This design was run with a modified .lib file in place of the original IHP SG13G2 PDK's. Gate delays, capacitances and power were changed (see the excerpt below), so these are not the results of the original IHP SG13G2. The PDK's .lef, .gds and wire RC files are unchanged.

==> config.mk <==
export PLATFORM = ihp-sg13g2
export DESIGN_NAME = clm_rd_arb
export DESIGN_NICKNAME = d
export VERILOG_FILES = /design/src/rtl/clm_arb_pkg.sv /design/src/rtl/clm_ord_fifo.sv /design/src/rtl/clm_rd_arb.sv
export SDC_FILE = /design/constraint.sdc
export NUM_CORES = 1
export LEC_CHECK = 0
export BUFFER_PORTS_ARGS = -buffer_cell sg13g2_buf_2
export CORE_ASPECT_RATIO = 1.5
export CORE_MARGIN = 20
export CORE_UTILIZATION = 35
export CTS_BUF_LIST = sg13g2_buf_16
export DETAILED_ROUTE_END_ITERATION = 7
export LIB_FILES = /design/modified/sg13g2_stdcell_typ_1p20V_25C.lib
export PLACE_DENSITY = 0.83
export SLEW_MARGIN = 5
export SYNTH_ARGS = -nofsm -noshare
export SYNTH_HDL_FRONTEND = slang
export SYNTH_SLANG_ARGS = --single-unit
==> constraint.sdc <==
create_clock -name clk -period 2.1 [get_ports clk]
set_clock_uncertainty 0.2 [all_clocks]
set_input_delay 0 -clock clk [delete_from_list [all_inputs] [get_ports clk]]
set_output_delay 0 -clock clk [all_outputs]
set_load 0.1 [all_outputs]
==> src/rtl/clm_arb_pkg.sv <==
`default_nettype none
// ============================================================================
// Module  : clm_arb_pkg
// Brief   : Shared types and helpers for the CLM read-port arbiter.
// Revision: 1.0
// ============================================================================
package clm_arb_pkg;

    typedef enum logic [0:0] {
        IDLE  = 1'b0,
        BURST = 1'b1
    } arb_state_t;

    localparam int C_MAX_NR = 8;

    // Index width for n entries, never narrower than one bit.
    function automatic int idx_w(input int n);
        return (n <= 2) ? 1 : $clog2(n);
    endfunction

    // First asserted request scanning ptr, ptr+1, ... modulo nr.
    function automatic logic [2:0] rr_next(input logic [C_MAX_NR-1:0] req,
                                           input logic [2:0]          ptr,
                                           input int                  nr);
        logic [2:0] pick;
        logic       found;
        int         idx;
        pick  = ptr;
        found = 1'b0;
        for (int i = 0; i < C_MAX_NR; i++) begin
            idx = (int'(ptr) + i) % nr;
            if ((i < nr) && !found && req[idx[2:0]]) begin
                pick  = idx[2:0];
                found = 1'b1;
            end
        end
        return pick;
    endfunction

endpackage
`default_nettype wire

==> src/rtl/clm_ord_fifo.sv <==
`default_nettype none
// ============================================================================
// Module  : clm_ord_fifo
// Brief   : Grant-order FIFO; holds requester indices of outstanding bursts.
// Revision: 1.0
// ============================================================================
module clm_ord_fifo
    import clm_arb_pkg::*;
#(
    parameter int OD = 4,
    parameter int W  = 2
) (
    input  logic         clk,
    input  logic         rst_n,
    input  logic         push,
    input  logic [W-1:0] din,
    output logic         full,
    input  logic         pop,
    output logic [W-1:0] dout,
    output logic         empty
);

    localparam int PW = idx_w(OD);

    logic [PW-1:0] r_wr_ptr;
    logic [PW-1:0] r_rd_ptr;
    logic [PW:0]   r_count;
    logic [W-1:0]  r_mem [OD];
    logic          w_push;
    logic          w_pop;

    assign w_push = push && !full;
    assign w_pop  = pop && !empty;
    assign full   = (r_count == (PW+1)'(OD));
    assign empty  = (r_count == '0);
    assign dout   = r_mem[r_rd_ptr];

    // Depth is a power of two, so the pointers wrap by plain overflow.
    always_ff @(posedge clk) begin
        if (!rst_n) begin
            r_wr_ptr <= '0;
            r_rd_ptr <= '0;
            r_count  <= '0;
        end else begin
            if (w_push) r_wr_ptr <= r_wr_ptr + 1'b1;
            if (w_pop)  r_rd_ptr <= r_rd_ptr + 1'b1;
            case ({w_push, w_pop})
                2'b10:   r_count <= r_count + 1'b1;
                2'b01:   r_count <= r_count - 1'b1;
                default: r_count <= r_count;
            endcase
        end
    end

    always_ff @(posedge clk) begin
        if (w_push) r_mem[r_wr_ptr] <= din;
    end

endmodule
`default_nettype wire

==> src/rtl/clm_rd_arb.sv <==
`default_nettype none
// ============================================================================
// Module  : clm_rd_arb
// Brief   : Round-robin burst arbiter for the CLM read port with in-order
//           return-data steering.
// Revision: 1.0
// ============================================================================
module clm_rd_arb
    import clm_arb_pkg::*;
#(
    parameter int NR = 3,
    parameter int AW = 32,
    parameter int DW = 64,
    parameter int OD = 4
) (
    input  logic             clk,
    input  logic             rst_n,
    input  logic [NR*AW-1:0] m_addr,
    input  logic [NR-1:0]    m_addr_first,
    input  logic [NR-1:0]    m_addr_last,
    input  logic [NR-1:0]    m_addr_valid,
    output logic [NR-1:0]    m_addr_ready,
    output logic [AW-1:0]    s_addr,
    output logic             s_addr_first,
    output logic             s_addr_last,
    output logic             s_addr_valid,
    input  logic             s_addr_ready,
    input  logic [DW-1:0]    m_data,
    input  logic             m_data_first,
    input  logic             m_data_last,
    input  logic             m_data_valid,
    output logic             m_data_ready,
    output logic [NR*DW-1:0] s_data,
    output logic [NR-1:0]    s_data_first,
    output logic [NR-1:0]    s_data_last,
    output logic [NR-1:0]    s_data_valid,
    input  logic [NR-1:0]    s_data_ready
);

    localparam int GW = idx_w(NR);

    arb_state_t        r_state;
    logic [GW-1:0]     r_gnt;
    logic [GW-1:0]     r_ptr;
    logic [C_MAX_NR-1:0] w_req;
    logic [2:0]        w_ptr3;
    logic [2:0]        w_pick;
    logic              w_push;
    logic              w_pop;
    logic              w_full;
    logic              w_empty;
    logic [GW-1:0]     w_head;
    logic [AW-1:0]     w_addr_arr [NR];

    for (genvar i = 0; i < NR; i++) begin : g_split
        assign w_addr_arr[i] = m_addr[i*AW +: AW];
    end

    always_comb begin
        w_req              = '0;
        w_req[NR-1:0]      = m_addr_valid;
        w_ptr3             = '0;
        w_ptr3[GW-1:0]     = r_ptr;
    end

    assign w_pick = rr_next(w_req, w_ptr3, NR);
    assign w_push = (r_state == IDLE) && (|m_addr_valid) && !w_full;

    // The grant is held until the last beat of the burst is accepted.
    always_ff @(posedge clk) begin
        if (!rst_n) begin
            r_state <= IDLE;
            r_gnt   <= '0;
            r_ptr   <= '0;
        end else begin
            case (r_state)
                IDLE: begin
                    if (w_push) begin
                        r_gnt   <= w_pick[GW-1:0];
                        r_state <= BURST;
                    end
                end
                BURST: begin
                    if (s_addr_valid && s_addr_ready && s_addr_last) begin
                        r_state <= IDLE;
                        r_ptr   <= (r_gnt == GW'(NR-1)) ? '0 : r_gnt + 1'b1;
                    end
                end
                default: r_state <= IDLE;
            endcase
        end
    end

    always_comb begin
        s_addr       = w_addr_arr[r_gnt];
        s_addr_first = m_addr_first[r_gnt];
        s_addr_last  = m_addr_last[r_gnt];
        s_addr_valid = (r_state == BURST) && m_addr_valid[r_gnt];
        m_addr_ready = '0;
        if (r_state == BURST) m_addr_ready[r_gnt] = s_addr_ready;
    end

    clm_ord_fifo #(
        .OD (OD),
        .W  (GW)
    ) u_ord_fifo (
        .clk   (clk),
        .rst_n (rst_n),
        .push  (w_push),
        .din   (w_pick[GW-1:0]),
        .full  (w_full),
        .pop   (w_pop),
        .dout  (w_head),
        .empty (w_empty)
    );

    assign w_pop  = !w_empty && m_data_valid && m_data_ready && m_data_last;
    assign s_data = {NR{m_data}};

    always_comb begin
        s_data_valid = '0;
        s_data_first = '0;
        s_data_last  = '0;
        m_data_ready = 1'b0;
        if (!w_empty) begin
            s_data_valid[w_head] = m_data_valid;
            s_data_first[w_head] = m_data_first;
            s_data_last[w_head]  = m_data_last;
            m_data_ready         = s_data_ready[w_head];
        end
    end

endmodule
`default_nettype wire

==> ihp-sg13g2_excerpts/config.mk <==
# Excerpt of ihp-sg13g2/config.mk
# The design's config.mk overrides what is set with ?=.
export DONT_USE_CELLS += \
sg13g2_lgcp_1 \
sg13g2_sighold \
sg13g2_slgcp_1 \
sg13g2_dfrbp_2
export IO_PLACER_V ?= Metal2
export IO_PLACER_H ?= Metal3
export CORE_MARGIN ?= 17.5
export PLACE_DENSITY ?= 0.65
export MIN_ROUTING_LAYER    ?= Metal2
export MAX_ROUTING_LAYER    ?= Metal5
==> ihp-sg13g2_excerpts/tech.lef <==
# Excerpt of ihp-sg13g2/lef/sg13g2_tech.lef
LAYER Metal1
  TYPE ROUTING ;
  DIRECTION HORIZONTAL ;
  PITCH 0.42 ;
  WIDTH 0.16 ;
END Metal1
LAYER Metal2
  TYPE ROUTING ;
  DIRECTION VERTICAL ;
  PITCH 0.48 ;
  WIDTH 0.20 ;
END Metal2
LAYER Metal3
  TYPE ROUTING ;
  DIRECTION HORIZONTAL ;
  PITCH 0.42 ;
  WIDTH 0.20 ;
END Metal3
LAYER Metal4
  TYPE ROUTING ;
  DIRECTION VERTICAL ;
  PITCH 0.48 ;
  WIDTH 0.20 ;
END Metal4
LAYER Metal5
  TYPE ROUTING ;
  DIRECTION HORIZONTAL ;
  PITCH 0.42 ;
  WIDTH 0.20 ;
END Metal5
# Excerpt of ihp-sg13g2/lef/sg13g2_stdcell.lef
SITE CoreSite
  CLASS CORE ;
  SIZE 0.48 BY 3.78 ;
END CoreSite
==> ihp-sg13g2_excerpts/setRC.tcl <==
# Excerpt of ihp-sg13g2/setRC.tcl
# Resistance in kohm and capacitance in pF, per um of wire. Final timing uses extracted values instead.
set_layer_rc -layer Metal2 -resistance 2.53519E-03 -capacitance 1.69121E-04
set_layer_rc -layer Metal3 -resistance 1.54329E-03 -capacitance 1.82832E-04
set_layer_rc -layer Metal4 -resistance 6.31424E-04 -capacitance 1.66454E-04
set_layer_rc -layer Metal5 -resistance 6.84051E-04 -capacitance 8.57431E-05
set_wire_rc -signal -resistance 2.07259E-03 -capacitance 1.73072E-04
set_wire_rc -clock -resistance 2.48603E-03 -capacitance 1.44812E-04
==> ihp-sg13g2_excerpts/modified/cells.lib <==
/* modified .lib (not the original values) */
/* Excerpt of the modified library that the flow read. It holds, for a selection of cell families,
   the type with the most total area after synthesis of the first run. It also covers part of the
   worst setup path after synthesis of the first run. Some of that path's arcs have their delay
   table, with only the index points near the path's slews and loads. The other tables are samples,
   cut to their first index points. Other cells, attributes and tables are omitted. */
/* /design/modified/sg13g2_stdcell_typ_1p20V_25C.lib (modified) */
library (sg13g2_stdcell_typ_1p20V_25C) {
  delay_model : table_lookup;
  capacitive_load_unit (1,pf);
  leakage_power_unit : "1pW";
  time_unit : "1ns";
  voltage_unit : "1V";
  input_threshold_pct_fall : 50;
  input_threshold_pct_rise : 50;
  nom_voltage : 1.2;
  output_threshold_pct_fall : 50;
  output_threshold_pct_rise : 50;
  slew_lower_threshold_pct_fall : 20;
  slew_lower_threshold_pct_rise : 20;
  slew_upper_threshold_pct_fall : 80;
  slew_upper_threshold_pct_rise : 80;
  power_lut_template (POWER_7x7ds1) {
    variable_1 : input_transition_time;
    variable_2 : total_output_net_capacitance;
  }
  lu_table_template (TIMING_DELAY_7x7ds1) {
    variable_1 : input_net_transition;
    variable_2 : total_output_net_capacitance;
  }
  power_lut_template (passive_POWER_7x1ds1) {
    variable_1 : input_transition_time;
  }
  cell (sg13g2_a21oi_1) {
    area : 9.072;
    cell_leakage_power : 104.174;
    pin (Y) {
      direction : "output";
      function : "!((A1*A2)+B1)";
      timing () {
        related_pin : "A1";
        timing_sense : negative_unate;
        timing_type : combinational;
        cell_rise (TIMING_DELAY_7x7ds1) {
          index_1 ("0.0186, 0.0966");
          index_2 ("0.001, 0.0234");
          values ( \
            "0.0530085, 0.201934", \
            "0.082092, 0.238613" \
          );
        }
      }
      internal_power () {
        related_pin : "B1";
        rise_power (POWER_7x7ds1) {
          index_1 ("0.0186, 0.0966");
          index_2 ("0.001, 0.0234");
          values ( \
            "0.0045198, 0.00542159", \
            "0.0044, 0.00492002" \
          );
        }
      }
    }
    pin (A1) {
      direction : "input";
      capacitance : 0.00319476;
    }
    pin (A2) {
      direction : "input";
      capacitance : 0.00323246;
    }
    pin (B1) {
      direction : "input";
      capacitance : 0.00305099;
    }
  }
  cell (sg13g2_and2_1) {
    area : 9.072;
    cell_leakage_power : 114.216;
    pin (X) {
      direction : "output";
      function : "(A*B)";
      timing () {
        related_pin : "A";
        timing_sense : positive_unate;
        timing_type : combinational;
        cell_rise (TIMING_DELAY_7x7ds1) {
          index_1 ("0.0186, 0.0966, 0.174");
          index_2 ("0.001, 0.0234");
          values ( \
            "0.0636456, 0.129679", \
            "0.0945477, 0.161515", \
            "0.114827, 0.182587" \
          );
        }
      }
    }
    pin (A) {
      direction : "input";
      capacitance : 0.00233916;
    }
    pin (B) {
      direction : "input";
      capacitance : 0.00233323;
    }
  }
  cell (sg13g2_buf_1) {
    area : 7.2576;
    cell_leakage_power : 71.7061;
    pin (X) {
      direction : "output";
      function : "A";
      timing () {
        related_pin : "A";
        timing_sense : positive_unate;
        timing_type : combinational;
        cell_fall (TIMING_DELAY_7x7ds1) {
          index_1 ("0.0186, 0.0966, 0.174");
          index_2 ("0.0234, 0.039, 0.0648");
          values ( \
            "0.0992597, 0.131352, 0.184155", \
            "0.130765, 0.162918, 0.215763", \
            "0.150387, 0.18264, 0.235626" \
          );
        }
      }
      internal_power () {
        related_pin : "A";
        rise_power (POWER_7x7ds1) {
          index_1 ("0.0186, 0.0966");
          index_2 ("0.001, 0.0234");
          values ( \
            "0.00828591, 0.00888041", \
            "0.00789242, 0.00837971" \
          );
        }
      }
    }
    pin (A) {
      direction : "input";
      capacitance : 0.00201442;
    }
  }
  cell (sg13g2_dfrbpq_1) {
    area : 48.9888;
    cell_leakage_power : 566.673;
    pin (Q) {
      direction : "output";
      function : "IQ";
      timing () {
        related_pin : "CLK";
        timing_sense : non_unate;
        timing_type : rising_edge;
        cell_rise (TIMING_DELAY_7x7ds1) {
          index_1 ("0.0186, 0.0966");
          index_2 ("0.001, 0.0234");
          values ( \
            "0.193827, 0.274729", \
            "0.240415, 0.32203" \
          );
        }
      }
    }
    pin (CLK) {
      direction : "input";
      capacitance : 0.00279738;
      internal_power () {
        rise_power (passive_POWER_7x1ds1) {
          index_1 ("0.0186, 0.0966");
          values ( \
            "0.0195528, 0.0188691" \
          );
        }
      }
    }
    pin (D) {
      direction : "input";
      capacitance : 0.00143382;
    }
    pin (RESET_B) {
      direction : "input";
      capacitance : 0.00513753;
    }
    ff (IQ,IQN) {
      clear : "RESET_B'";
      clocked_on : "CLK";
      next_state : "D";
    }
  }
  cell (sg13g2_inv_1) {
    area : 5.4432;
    cell_leakage_power : 34.0217;
    pin (Y) {
      direction : "output";
      function : "!(A)";
      timing () {
        related_pin : "A";
        timing_sense : negative_unate;
        timing_type : combinational;
        cell_fall (TIMING_DELAY_7x7ds1) {
          index_1 ("0.0186, 0.0966, 0.174");
          index_2 ("0.001, 0.0234");
          values ( \
            "0.0266443, 0.0966786", \
            "0.0531768, 0.157919", \
            "0.0675451, 0.203539" \
          );
        }
      }
    }
    pin (A) {
      direction : "input";
      capacitance : 0.00266673;
    }
  }
  cell (sg13g2_mux2_1) {
    area : 18.144;
    cell_leakage_power : 152.73;
    pin (X) {
      direction : "output";
      function : "(!S*A0)+(S*A1)";
      timing () {
        related_pin : "A0";
        timing_sense : positive_unate;
        timing_type : combinational;
        cell_rise (TIMING_DELAY_7x7ds1) {
          index_1 ("0.0186, 0.0966");
          index_2 ("0.001, 0.0234, 0.039");
          values ( \
            "0.0800954, 0.151691, 0.196694", \
            "0.1161, 0.188033, 0.233133" \
          );
        }
      }
    }
    pin (A0) {
      direction : "input";
      capacitance : 0.00261372;
    }
    pin (A1) {
      direction : "input";
      capacitance : 0.00271153;
    }
    pin (S) {
      direction : "input";
      capacitance : 0.00474729;
    }
  }
  cell (sg13g2_nand2_1) {
    area : 7.2576;
    cell_leakage_power : 69.8712;
    pin (Y) {
      direction : "output";
      function : "!(A*B)";
      timing () {
        related_pin : "A";
        timing_sense : negative_unate;
        timing_type : combinational;
        cell_rise (TIMING_DELAY_7x7ds1) {
          index_1 ("0.0186, 0.0966");
          index_2 ("0.001, 0.0234, 0.039");
          values ( \
            "0.0213549, 0.0816487, 0.12229", \
            "0.0410833, 0.121742, 0.163834" \
          );
        }
      }
    }
    pin (A) {
      direction : "input";
      capacitance : 0.00303023;
    }
    pin (B) {
      direction : "input";
      capacitance : 0.00312703;
    }
  }
  cell (sg13g2_nor2_1) {
    area : 7.2576;
    cell_leakage_power : 77.9481;
    pin (Y) {
      direction : "output";
      function : "!(A+B)";
    }
    pin (A) {
      direction : "input";
      capacitance : 0.00294946;
    }
    pin (B) {
      direction : "input";
      capacitance : 0.00283149;
    }
  }
  cell (sg13g2_nor3_1) {
    area : 9.072;
    pin (Y) {
      direction : "output";
      function : "!(A+B+C)";
      timing () {
        related_pin : "B";
        timing_sense : negative_unate;
        timing_type : combinational;
        cell_rise (TIMING_DELAY_7x7ds1) {
          index_1 ("0.0966, 0.174, 0.3294");
          index_2 ("0.0648, 0.108");
          values ( \
            "0.887026, 1.39351", \
            "0.922827, 1.42939", \
            "0.995716, 1.50246" \
          );
        }
      }
    }
    pin (A) {
      direction : "input";
      capacitance : 0.00292065;
    }
    pin (B) {
      direction : "input";
      capacitance : 0.00293159;
    }
    pin (C) {
      direction : "input";
      capacitance : 0.0028118;
    }
  }
  cell (sg13g2_o21ai_1) {
    area : 9.072;
    cell_leakage_power : 73.4512;
    pin (Y) {
      direction : "output";
      function : "!((A1+A2)*B1)";
      timing () {
        related_pin : "A1";
        timing_sense : negative_unate;
        timing_type : combinational;
        cell_rise (TIMING_DELAY_7x7ds1) {
          index_1 ("0.0186, 0.0966");
          index_2 ("0.001, 0.0234, 0.039");
          values ( \
            "0.0695152, 0.232572, 0.344223", \
            "0.0991622, 0.266273, 0.378219" \
          );
        }
      }
    }
    pin (A1) {
      direction : "input";
      capacitance : 0.00313554;
    }
    pin (A2) {
      direction : "input";
      capacitance : 0.00310676;
    }
    pin (B1) {
      direction : "input";
      capacitance : 0.00298496;
    }
  }
  cell (sg13g2_or2_1) {
    area : 9.072;
    cell_leakage_power : 87.3202;
    pin (X) {
      direction : "output";
      function : "(A+B)";
      timing () {
        related_pin : "A";
        timing_sense : positive_unate;
        timing_type : combinational;
        cell_rise (TIMING_DELAY_7x7ds1) {
          index_1 ("0.0186, 0.0966");
          index_2 ("0.001, 0.0234");
          values ( \
            "0.059185, 0.128458", \
            "0.0982069, 0.168029" \
          );
        }
      }
    }
    pin (A) {
      direction : "input";
      capacitance : 0.00286375;
    }
    pin (B) {
      direction : "input";
      capacitance : 0.00266466;
    }
  }
  cell (sg13g2_tiehi) {
    area : 7.2576;
    cell_leakage_power : 44.1302;
    pin (L_HI) {
      direction : "output";
      function : "1";
    }
  }
  cell (sg13g2_xnor2_1) {
    area : 14.5152;
    cell_leakage_power : 171.395;
    pin (Y) {
      direction : "output";
      function : "!(A^B)";
      timing () {
        related_pin : "A";
        timing_sense : non_unate;
        timing_type : combinational;
        cell_rise (TIMING_DELAY_7x7ds1) {
          index_1 ("0.0186, 0.0966");
          index_2 ("0.001, 0.0234, 0.039");
          values ( \
            "0.0772425, 0.264709, 0.392413", \
            "0.116352, 0.310388, 0.438608" \
          );
        }
      }
    }
    pin (A) {
      direction : "input";
      capacitance : 0.00432878;
    }
    pin (B) {
      direction : "input";
      capacitance : 0.003918;
    }
  }
}
# results with the modified .lib
Cells and area after synthesis of the first run, for the excerpt's cell types
cells by type
  library cell                   number  area of all instances (µm²)
  buf_1                          208     1509.6
  dfrbpq_1                       22      1077.8
  a21oi_1                        40      362.9
  o21ai_1                        37      335.7
  and2_1                         36      326.6
  nand2_1                        44      319.3
  mux2_1                         13      235.9
  nor2_1                         23      166.9
  inv_1                          12      65.3
  nor3_1                         7       63.5
  xnor2_1                        4       58.1
  or2_1                          2       18.1
  tiehi                          1       7.3
  types not in the excerpt (14)  31      413.5
  all cells                      480     4960.4

Slew, load and delay along the worst setup path after synthesis of the first run
OpenSTA, ideal clock, no wires.

start of the path
  path type = register to output
  launch clock arrival = 0.0000 ns

arc by arc
  library cell  timing arc  transitions   slew at the input (ns)  load (pF)  arc delay (ns)
  dfrbpq_1      CLK to Q    rise to rise  0.0000                  0.0145     0.2315
  buf_1         A to X      rise to rise  0.0857                  0.0229     0.1315
  inv_1         A to Y      rise to fall  0.0938                  0.0221     0.1497
  buf_1         A to X      fall to fall  0.1135                  0.0318     0.1523
  nor3_1        B to Y      fall to rise  0.0970                  0.1000     1.2999

at the end point
  arrival time = 1.9649 ns
  required time = 1.9000 ns
  slack = -0.0649 ns

# results with the modified .lib
==> metrics.cfg, run 1 <==
[cells_and_area]
n_antenna_cell = 0
nets = 791
finish.instance_area_um2 = 8160
fin_util = 0.602
fillerInstances = 692
register_area_um2 = 1080
multi_input_area_um2 = 2290
syn2layout_area_growth_pct = 64.4
drive_gt1_frac = 0.388

[sta]
hold_viol_final = 0
min_period_over_period = 0.902
finalSetupViolations = 0
tns_ns = 0
fmax_mhz = 528
rsz0062_at_grt = no
period_minus_slack_ns = 1.90
slew_headroom = 0.800
worst_pin_slew_ns = 0.501
slew_viol_final = 0
drv_fanout = 0

[placement]
dpl_cell_area_um2 = 5350
gp_congestion = 0.752
dp_hpwl_mm = 16.6
numPortBuffers = 161

[yosys]
yosysTopAreaCellShare = 0.304
synth_xor_area_frac = 0.0117
ys_seq_area_frac = 0.217
ys_ff_latch = 22
syn_inst = 480
syn_area_um2 = 4960
synthMuxAreaShare = 0.0710
synth_largest_area_cell = buf_1
synth_compound_area_frac = 0.152
synth_simple_gate_area_share = 0.226
yosys_warnings = 1
synth_area_leaders = buf_1 (30%), dfrbpq_1 (22%), a21oi_1 (7.3%)
avgSynthCellArea_um2 = 10.3
synth_comb_area_leader = buffers and inverters
ys_types = 27

[routing]
drt-wirelength-per-cell_um = 45.7
drc = 0
wl_metal4_mm = 2.86
metal3_length_mm = 12.4
antenna_left = 0
wl_metal2_mm = 12.8
num_vias = 3762
maxUsedRoutingLayer = Metal4
drt_iter0_markers = 310
routed_wl_mm = 28.0
first_pass_iters = 4
post_drt_via_cell_ratio = 6.14

[die]
core_area_um2 = 13600
start_util = 0.366
die_w_um = 137
taps = 0
core.rowCount = 37
dieArea_um2 = 25500
ios = 418
die_h_um = 186

[clock_tree]
cts_buffers = 5
cts_sinks = 22
clock-root-buffer = buf_16
path_clk_slew_ns = 0.02
htree_levels = 2
cts_resized = 0
tritoncts = built
cts_setup_buffers = 0
cts_buffer_depth = 2
insertion_delay_ns = 0.12

[setup_path]
slowest_stage = a22oi_1
cp_max_fo = 7
cp_cell_sequence = nor3_1 -> nor4_2 -> a22oi_1 -> mux2_2 -> mux2_1
cp-end-kind = flop
cp.required_ns = 1.87
path_class = reg -> reg
worstPathArrival_ns = 1.67
rr_worst_depth = 5
crit_path_start_kind = flop
slowest_delay_ns = 0.37

[power_and_ir_drop]
leakagePower_nw = 326
p_per_area_nw_per_um2 = 555
vdd_drop_max_mv = 5.34

[global_route]
grt_pass1_vias = 3199
grt_usage = 0.118
grt.overflow.total = 0
grt_pass1_wl_mm = 31.0
antenna_found_initial = 0
grt_max_degree = 9

[worst_hold_path]
hold_class = in -> out
hold_path_depth = 4

[job]
maxCapViolCount = 0

[status]
outcome = finished, final reports clean

## Yosys cell counts, drive strengths merged
cell           n
buf          208
nand2         44
a21oi         40
o21ai         37
and2          36
nor2          23
dfrbpq        22
mux2          15
inv           12
nand2b         8
nor3           7
a22oi          4
nor2b          4
xnor2          4
nand3          3
or2            3
mux4           2
or3            2
a221oi         1
and4           1
dlygate4sd2    1
nand3b         1
nor4           1
tiehi          1
## worst max-delay path: cells and delay by family, from the launching register on
| kind | cells | cell delay, ns |
|---|---|---|
| and+or+nand+nor | 2 | 0.48 |
| muxes | 2 | 0.42 |
| AOI/OAI and AO/OA | 1 | 0.37 |
| DFF | 1 | 0.29 |
## power by group
group	switching, mW	internal, mW
Sequential	0.0476	1.23
Clock	0.130	0.506
Combinational	1.71	0.909
Total	1.88	2.65
## cell families (layout without fill, tap and decap cells)
logic type / Yosys count / count (layout)
flip-flops: 22 / 22
AO/OA/AOI/OAI: 82 / 82
XOR/XNOR: 4 / 4
AND/OR/NAND/NOR: 133 / 133
buffers and inverters: 221 / 333
other: 1 / 22
multiplexers: 17 / 17
## cells in the final DEF, fill, tap and decap left out
cell,netlist,layout
a21oi_1,40,40
a221oi_1,1,1
a22oi_1,4,4
and2_1,36,36
and4_2,1,1
buf_1,208,23
buf_16,0,5
buf_2,0,154
buf_8,0,72
dfrbpq_1,22,22
dlygate4sd3_1,0,65
inv_1,12,14
mux2_1,13,13
mux2_2,2,2
mux4_1,2,2
nand2_1,44,44
nand2b_1,8,8
nand3_1,3,3
nand3b_1,1,1
nor2_1,23,23
nor2b_1,4,4
nor3_1,7,6
nor3_2,0,1
nor4_2,1,1
o21ai_1,37,37
or2_1,2,2
or2_2,1,1
or3_1,1,1
or3_2,1,1
tiehi,1,22
xnor2_1,4,4
## routing by layer
metal | vias up | global-route usage
Metal4 | 0 | 0.0353
Metal1 | 1621 | -
Metal5 | - | 0
Metal3 | 295 | 0.172
Metal2 | 1846 | 0.288
## stage by stage
stage	instances	setup WS [ns]	hold slack (ns)	total power, mW
finish	613	0.205	0.0812	4.53
global route	613	0.111	0.0923	4.63
CTS	549	0.242	0.0545	4.29
detailed placement	477	0.267	-0.199	2.87
global placement	477	0.355	-0.199	2.84
floorplan	501	0.149	-0.107	3.15
## final cells by class
type / instances / share of cell area
flip-flops and latches: 22 / 0.132
repair buffers: 314 / 0.530
tie cells: 22 / 0.0196
clock buffers: 5 / 0.0278
clock inverters: 2 / 0.00133
inverters: 12 / 0.00801
multi-input cells: 236 / 0.281
## sequential cells by signal, indices dropped and copies added (netlist names), named ones only
register	cells
r_state	1
r_ptr	2
u_ord_fifo.r_mem	8
r_gnt	2
u_ord_fifo.r_count	3
u_ord_fifo.r_rd_ptr	2
u_ord_fifo.r_wr_ptr	2
## path summary, 6_finish.rpt
path | from | to | slack (ns)
min | m_addr[56] | s_addr[24] | 0.08
min reg2reg | u_ord_fifo.r_mem[2][1] | u_ord_fifo.r_mem[2][1] | 0.18
max reg2reg | u_ord_fifo.r_count[0] | u_ord_fifo.r_count[1] | 0.20
max | u_ord_fifo.r_count[0] | u_ord_fifo.r_count[1] | 0.20
## timing repair
| action | in CTS | in global routing |
|---|---|---|
| hold endpoints to repair | 197 | 0 |
| setup endpoints to repair | 0 | 0 |
| hold buffers | 65 | 0 |
Power figures use the tool's default switching activity.
==> run 2: changes to the inputs <==
--- a/config.mk
+++ b/config.mk
@@ -8,11 +8,11 @@
 export BUFFER_PORTS_ARGS = -buffer_cell sg13g2_buf_2
 export CORE_ASPECT_RATIO = 1.5
 export CORE_MARGIN = 20
-export CORE_UTILIZATION = 35
+export CORE_UTILIZATION = 38
 export CTS_BUF_LIST = sg13g2_buf_16
 export DETAILED_ROUTE_END_ITERATION = 7
 export LIB_FILES = /design/modified/sg13g2_stdcell_typ_1p20V_25C.lib
-export PLACE_DENSITY = 0.83
+export PLACE_DENSITY = 0.9
 export SLEW_MARGIN = 5
 export SYNTH_ARGS = -nofsm -noshare
 export SYNTH_HDL_FRONTEND = slang
==> constraint.sdc (replaced) <==
create_clock -name clk -period 2.3 [get_ports clk]
set_clock_uncertainty 0.2 [all_clocks]
set_input_delay 0 -clock clk [delete_from_list [all_inputs] [get_ports clk]]
set_output_delay 0 -clock clk [all_outputs]
set_load 0.1 [all_outputs]
# results with the modified .lib
==> run 2 against run 1 <==
Effect of this change:
- first-iteration DRC count down 15%
- power down 10%
- cell area shrank 1.5%
- critical path type is now reg -> out
- highest routed layer is now Metal5
==> metrics.cfg, run 2 (synthesized netlist as in run 1, its figures left out) <==
[power_and_ir_drop]
leakagePower_nw = 290  ; -11%
sequentialPowerShare = 0.287  ; +0.005
finalPower_mw = 4.06  ; -10%
pwr-share-comb = 0.571  ; -0.006
power.internal_mw = 2.36  ; -11%
vdd_drop_max_mv = 6.38  ; +20%
switchingPower_mw = 1.70  ; -9.9%
p_sw_frac = 0.418  ; +0.00254
p_per_area_nw_per_um2 = 505  ; -9.1%
clkPwrFrac = 0.142  ; +0.002

[sta]
slew_headroom = 0.806  ; +0.00574
finalSetupViolations = 0  ; unchanged
period_minus_slack_ns = 1.84
hold_viol_final = 0  ; unchanged
drv_fanout = 0  ; unchanged
worst_pin_slew_ns = 0.487  ; -0.0144 ns
slew_viol_final = 0  ; unchanged
fmax_mhz = 542
tns_ns = 0  ; unchanged
min_period_over_period = 0.802
rsz0062_at_grt = no

[cells_and_area]
final_cell_mix = buf_2 (162), dlygate4sd3_1 (65), buf_8 (64)
reg_top3 = u_ord_fifo.r_mem: 8 flops, u_ord_fifo.r_count: 3 flops
n_antenna_cell = 0  ; unchanged
syn2layout_area_growth_pct = 62.0
largest_reg_flops = 8  ; unchanged
largest_register = u_ord_fifo.r_mem
final_common_cell = buf_2
drive_gt1_frac = 0.387  ; -0.00163
fin_util = 0.634  ; +0.0325
nets = 791  ; unchanged

[die]
core.rowCount = 36  ; -2.7%
dieArea_um2 = 24000  ; -5.9%
die_w_um = 133  ; -2.9%
start_util = 0.391  ; +0.0257
core_area_um2 = 12700  ; -6.6%
ios = 418  ; unchanged
taps = 0  ; unchanged
die_h_um = 180  ; -3.2%

[job]
maxCapViolCount = 0  ; unchanged

[setup_path]
cp.required_ns = 2.10  ; +0.23 ns
path_class = reg -> out
worstPathArrival_ns = 1.64  ; -0.03 ns
crit_path_start_kind = flop
cp-end-kind = primary output
cp_max_fo = 8  ; +1

[clock_tree]
cts_sinks = 22  ; unchanged
htree_levels = 2  ; unchanged
tritoncts = built
cts_buffer_depth = 2  ; unchanged
cts_resized = 0  ; unchanged
cts_buffers = 5  ; unchanged
insertion_delay_ns = 0.12  ; about the same
path_clk_slew_ns = 0.02  ; about the same
clock-root-buffer = buf_16

[routing]
num_vias = 3715  ; -1.2%
routed_wl_mm = 26.7  ; -4.6%
first_pass_iters = 4  ; unchanged
antenna_left = 0  ; unchanged
metal3_length_mm = 11.8  ; -4.4%
drt-wirelength-per-cell_um = 43.6  ; -4.6%
drc = 0  ; unchanged
wl_metal2_mm = 12.0  ; -6.0%
drt_iter0_markers = 265  ; -15%
post_drt_via_cell_ratio = 6.06  ; -1.2%
wl_metal4_mm = 2.84  ; -0.98%

[placement]
dp_hpwl_mm = 15.7  ; -5.4%
numPortBuffers = 161  ; unchanged
gp_congestion = 0.684  ; -9.1%

[global_route]
grt_pass1_wl_mm = 28.7  ; -7.3%
grt_max_degree = 9  ; unchanged
grt_pass1_vias = 3012  ; -5.8%
grt.overflow.total = 0  ; unchanged
antenna_found_initial = 0  ; unchanged
grt_usage = 0.118  ; -0.000262

[worst_hold_path]
hold_class = in -> out

[status]
outcome = finished, final reports clean

## run 2: cell types whose count changed in the layout (fill, tap and decap cells not counted)
cell / before / now
buf_2: 154 / 162
buf_8: 72 / 64
nor3_1: 6 / 7
nor3_2: 1 / 0
## run 2: layout make-up
| cell class | count | area [µm²] |
|---|---|---|
| tie | 22 | 160 |
| inverter | 12 | 65.3 |
| sequential | 22 | 1080 |
| fill | 601 | 4640 |
| timing repair buffer | 314 | 4210 |
| clock buffer | 5 | 227 |
| multi-input combinational | 236 | 2290 |
| clock inverter | 2 | 10.9 |
## run 2: worst paths after layout
path,cells past startpoint,slack (ns),start,to
min,4,0.10,m_addr[38],s_addr[6]
min reg2reg,1,0.17,u_ord_fifo.r_mem[3][0],u_ord_fifo.r_mem[3][0]
max reg2reg,5,0.50,flop,u_ord_fifo.r_count[1]
max,7,0.46,r_gnt[0],s_addr[23]
## run 2: per-stage QoR
stage | area (µm²) | cells | worst slack [ns] | hold WS (ns)
after CTS | 6520 | 549 | 0.515 | 0.101
final | 8030 | 613 | 0.455 | 0.101
after floorplan | 5110 | 501 | 0.135 | -0.107
after global routing | 8030 | 613 | 0.401 | 0.109
after detailed placement | 5230 | 477 | 0.527 | -0.199
after global placement | 5230 | 477 | 0.567 | -0.199
## run 2: layer usage
| layer | global-route usage | vias up | part of all wire |
|---|---|---|---|
| Metal5 | 0.000453 | - | 0.0018 |
| Metal4 | 0.0282 | 6 | 0.11 |
| Metal3 | 0.167 | 275 | 0.44 |
| Metal2 | 0.299 | 1811 | 0.45 |
| Metal1 | - | 1623 | - |
## run 2: critical path, stage by stage, from the launching register on
cell,delay (ns)
dfrbpq_1,0.22
nor2b_1,0.23
buf_1,0.19
buf_1,0.17
buf_1,0.21
nand2_1,0.14
o21ai_1,0.10
buf_2,0.25
## run 2: power groups by stage
stage | clock network [mW] | logic [mW] | registers [mW]
after floorplan | 0 | 1.72 | 1.16
after global placement | 0 | 1.35 | 1.17
after detailed placement | 0 | 1.38 | 1.17
after CTS | 0.582 | 2.09 | 1.17
after global routing | 0.598 | 2.37 | 1.18
final | 0.577 | 2.32 | 1.17
## run 2: timing repair
item,in CTS,in global routing
hold buffers,65,0
setup buffers,0,0
endpoints found under the hold margin,195,0
==> run 3: changes to the inputs <==
--- a/config.mk
+++ b/config.mk
@@ -5,14 +5,15 @@
 export SDC_FILE = /design/constraint.sdc
 export NUM_CORES = 1
 export LEC_CHECK = 0
+export ABC_AREA = 1
 export BUFFER_PORTS_ARGS = -buffer_cell sg13g2_buf_2
 export CORE_ASPECT_RATIO = 1.5
 export CORE_MARGIN = 20
-export CORE_UTILIZATION = 38
+export CORE_UTILIZATION = 36
 export CTS_BUF_LIST = sg13g2_buf_16
 export DETAILED_ROUTE_END_ITERATION = 7
 export LIB_FILES = /design/modified/sg13g2_stdcell_typ_1p20V_25C.lib
-export PLACE_DENSITY = 0.9
+export PLACE_DENSITY = 0.84
 export SLEW_MARGIN = 5
 export SYNTH_ARGS = -nofsm -noshare
 export SYNTH_HDL_FRONTEND = slang
==> constraint.sdc (replaced) <==
create_clock -name clk -period 1.8 [get_ports clk]
set_clock_uncertainty 0.2 [all_clocks]
set_input_delay 0 -clock clk [delete_from_list [all_inputs] [get_ports clk]]
set_output_delay 0 -clock clk [all_outputs]
set_load 0.1 [all_outputs]
# results with the modified .lib
==> run 3 against run 2 <==
Effect of this change:
- register-to-register slack worse by 0.36 ns
- combinational power up 22%
- worst hold slack worse by 0.0019 ns
- clock-buffer cell count unchanged
- power increased by 24%
- critical path type is now reg -> reg
- highest routed layer unchanged
==> metrics.cfg, run 3 <==
[power_and_ir_drop]
power.internal_mw = 2.85  ; +21%
p_per_area_nw_per_um2 = 603  ; +19%
p_sw_frac = 0.433  ; +0.0150
vdd_drop_max_mv = 7.15  ; +12%
sequentialPowerShare = 0.290  ; +0.003
clkPwrFrac = 0.147  ; +0.005
finalPower_mw = 5.03  ; +24%
pwr-share-comb = 0.563  ; -0.008
leakagePower_nw = 340  ; +17%
switchingPower_mw = 2.18  ; +28%

[clock_tree]
cts_buffers = 5  ; unchanged
insertion_delay_ns = 0.12  ; about the same
clock-root-buffer = buf_16
htree_levels = 2  ; unchanged
cts_setup_buffers = 0  ; unchanged
cts_buffer_depth = 2  ; unchanged
path_clk_slew_ns = 0.02  ; about the same
cts_sinks = 22  ; unchanged
tritoncts = built

[cells_and_area]
final_common_cell = nand2_1
final_cells = 706  ; +15%
multi_input_area_um2 = 2360  ; +3.0%
final_cell_mix = nand2_1 (170), buf_2 (162), dlygate4sd3_1 (65)
n_antenna_cell = 0  ; unchanged
largest_reg_flops = 8  ; unchanged
register_area_um2 = 1080  ; +0.34%
fillerInstances = 727  ; +21%
largest_register = u_ord_fifo.r_mem
drive_gt1_frac = 0.363  ; -0.0240
reg_top3 = u_ord_fifo.r_mem: 8 flops, u_ord_fifo.r_count: 3 flops
syn2layout_area_growth_pct = 59.2
nets = 883  ; +12%

[setup_path]
path_common_cell = nor2_2
cp_max_fo = 8  ; unchanged
slowest_stage = dfrbpq_1
path_class = reg -> reg
cp_cell_sequence = nor2_2 -> nand2_1 -> inv_1 -> or3_1 -> nor2_2 -> inv_1 -> nor2_2 -> nand3_1 -> o21ai_1
cp.buffers_inverters = 2  ; -2
cp-end-kind = flop
r2r_slack_ns = 0.14  ; -0.36 ns
worstPathArrival_ns = 1.43  ; -0.21 ns
slowest_delay_ns = 0.26  ; about the same
crit_path_start_kind = flop
cp.required_ns = 1.56  ; -0.54 ns
crit_family = simple AND/OR/NAND/NOR gates

[sta]
worst_pin_slew_ns = 0.470  ; -0.0161 ns
min_period_over_period = 0.924
setup_slack_ns = 0.136  ; -0.319 ns
hold_viol_final = 0  ; unchanged
fmax_mhz = 601
rsz0062_at_grt = no
drv_fanout = 0  ; unchanged
whs_ns = 0.0986  ; -0.00193 ns
slew_viol_final = 0  ; unchanged
slew_headroom = 0.812  ; +0.00641
finalSetupViolations = 0  ; unchanged
period_minus_slack_ns = 1.66

[global_route]
grt_pass1_wl_mm = 27.1  ; -5.7%
grt.overflow.total = 0  ; unchanged
antenna_found_initial = 0  ; unchanged
grt_max_degree = 9  ; unchanged
grt_usage = 0.0974  ; -0.0206
grt_pass1_vias = 3153  ; +4.7%

[die]
taps = 0  ; unchanged
die_h_um = 188  ; +4.3%
dieArea_um2 = 26000  ; +8.4%
core_area_um2 = 14100  ; +11%
start_util = 0.372  ; -0.0193
core.rowCount = 38  ; +5.6%
ios = 418  ; unchanged
die_w_um = 138  ; +3.9%

[yosys]
ys_types = 23  ; -15%
yosys_warnings = 1  ; unchanged
syn_area_um2 = 5230  ; +5.5%
syn_inst = 572  ; +19%
yosysTopAreaCellShare = 0.281  ; -0.0229
synth_area_leaders = buf_1 (28%), nand2_1 (24%), dfrbpq_1 (21%)
ys.flop_type = dfrbpq_1
synth_common_cells = buf_1 (203), nand2_1 (171), nand3_1 (60)
synth_most_common_cell = buf_1
ys_ff_latch = 22  ; unchanged
ys_seq_area_frac = 0.206  ; -0.0114
synth_largest_area_cell = buf_1
avgSynthCellArea_um2 = 9.15  ; -11%

[placement]
dp_hpwl_mm = 13.3  ; -15%
dp_cells = 569  ; +19%
gp_congestion = 0.563  ; -18%
numPortBuffers = 161  ; unchanged
post-place-ws_ns = 0.134  ; -0.393 ns

[status]
outcome = finished, final reports clean

[routing]
num_vias = 3973  ; +6.9%
first_pass_iters = 5  ; +1
post_drt_via_cell_ratio = 5.63  ; -7.1%
antenna_left = 0  ; unchanged
routed_wl_mm = 24.4  ; -8.8%
drt-wirelength-per-cell_um = 34.5  ; -21%
drt_iter0_markers = 339  ; +28%
drc = 0  ; unchanged

[job]
maxCapViolCount = 0  ; unchanged

[worst_hold_path]
hold_class = in -> reg

## run 3: worst paths after layout
path                     startpoint  cells past startpoint                      to
max           u_ord_fifo.r_count[0]                      9  u_ord_fifo.r_mem[1][1]
min                  m_addr_last[1]                      5                r_ptr[1]
max reg2reg   u_ord_fifo.r_count[0]                      9  u_ord_fifo.r_mem[1][1]
min reg2reg  u_ord_fifo.r_mem[3][1]                      2  u_ord_fifo.r_mem[3][1]
## run 3: timing repair
action | CTS | global route
hold endpoints to repair | 196 | 0
hold buffers | 65 | 0
setup endpoints to repair | 0 | 1
gates resized for setup | 0 | 1
## run 3: routing by layer
metal	track usage	vias to the layer above	wire, µm
Metal4	0.00952	6	2050
Metal2	0.267	1853	12300
Metal1	-	1830	-
Metal5	0	-	5
Metal3	0.131	284	9990
## run 3: layout make-up
type / count / area share
clock buffer: 5 / 0.0272
clock inverter: 3 / 0.00196
inverter: 55 / 0.0390
multi-input combinational: 290 / 0.283
sequential: 22 / 0.130
tie: 22 / 0.0192
timing repair buffer: 309 / 0.500
## run 3: worst register-to-register path, delay by kind of cell (launching register included)
| kind | cells | stage delay, ns |
|---|---|---|
| AND/OR/NAND/NOR | 6 | 0.83 |
| flip-flops | 1 | 0.26 |
| buffers and inverters | 2 | 0.16 |
| AO/OA/AOI/OAI | 1 | 0.05 |
## run 3: power by group through the flow
stage	logic [mW]	clock network, mW	registers [mW]
after floorplan	2.08	0	1.45
after global placement	1.63	0	1.47
after detailed placement	1.64	0	1.47
after CTS	2.54	0.746	1.46
after global routing	2.93	0.771	1.47
final	2.83	0.738	1.46
## run 3: per-stage QoR
step | area (µm²) | utilization | setup TNS, ns
4_1_cts | 6820 | 0.485 | 0
5_1_grt | 8340 | 0.593 | 0
2_1_floorplan | 5420 | - | -0.00750
3_5_place_dp | 5510 | 0.392 | 0
3_3_place_gp | 5510 | 0.392 | 0
6_report | 8340 | 0.593 | 0
## run 3: logic make-up (layout without fill, tap and decap cells)
kind of cell           Yosys count  in the layout  share of synthesized area
flip-flops                      22             22                      0.206
AO/OA/AOI/OAI                   25             25                     0.0451
buffers and inverters          259            372                      0.346
other                            1             22                    0.00139
AND/OR/NAND/NOR                265            265                      0.402
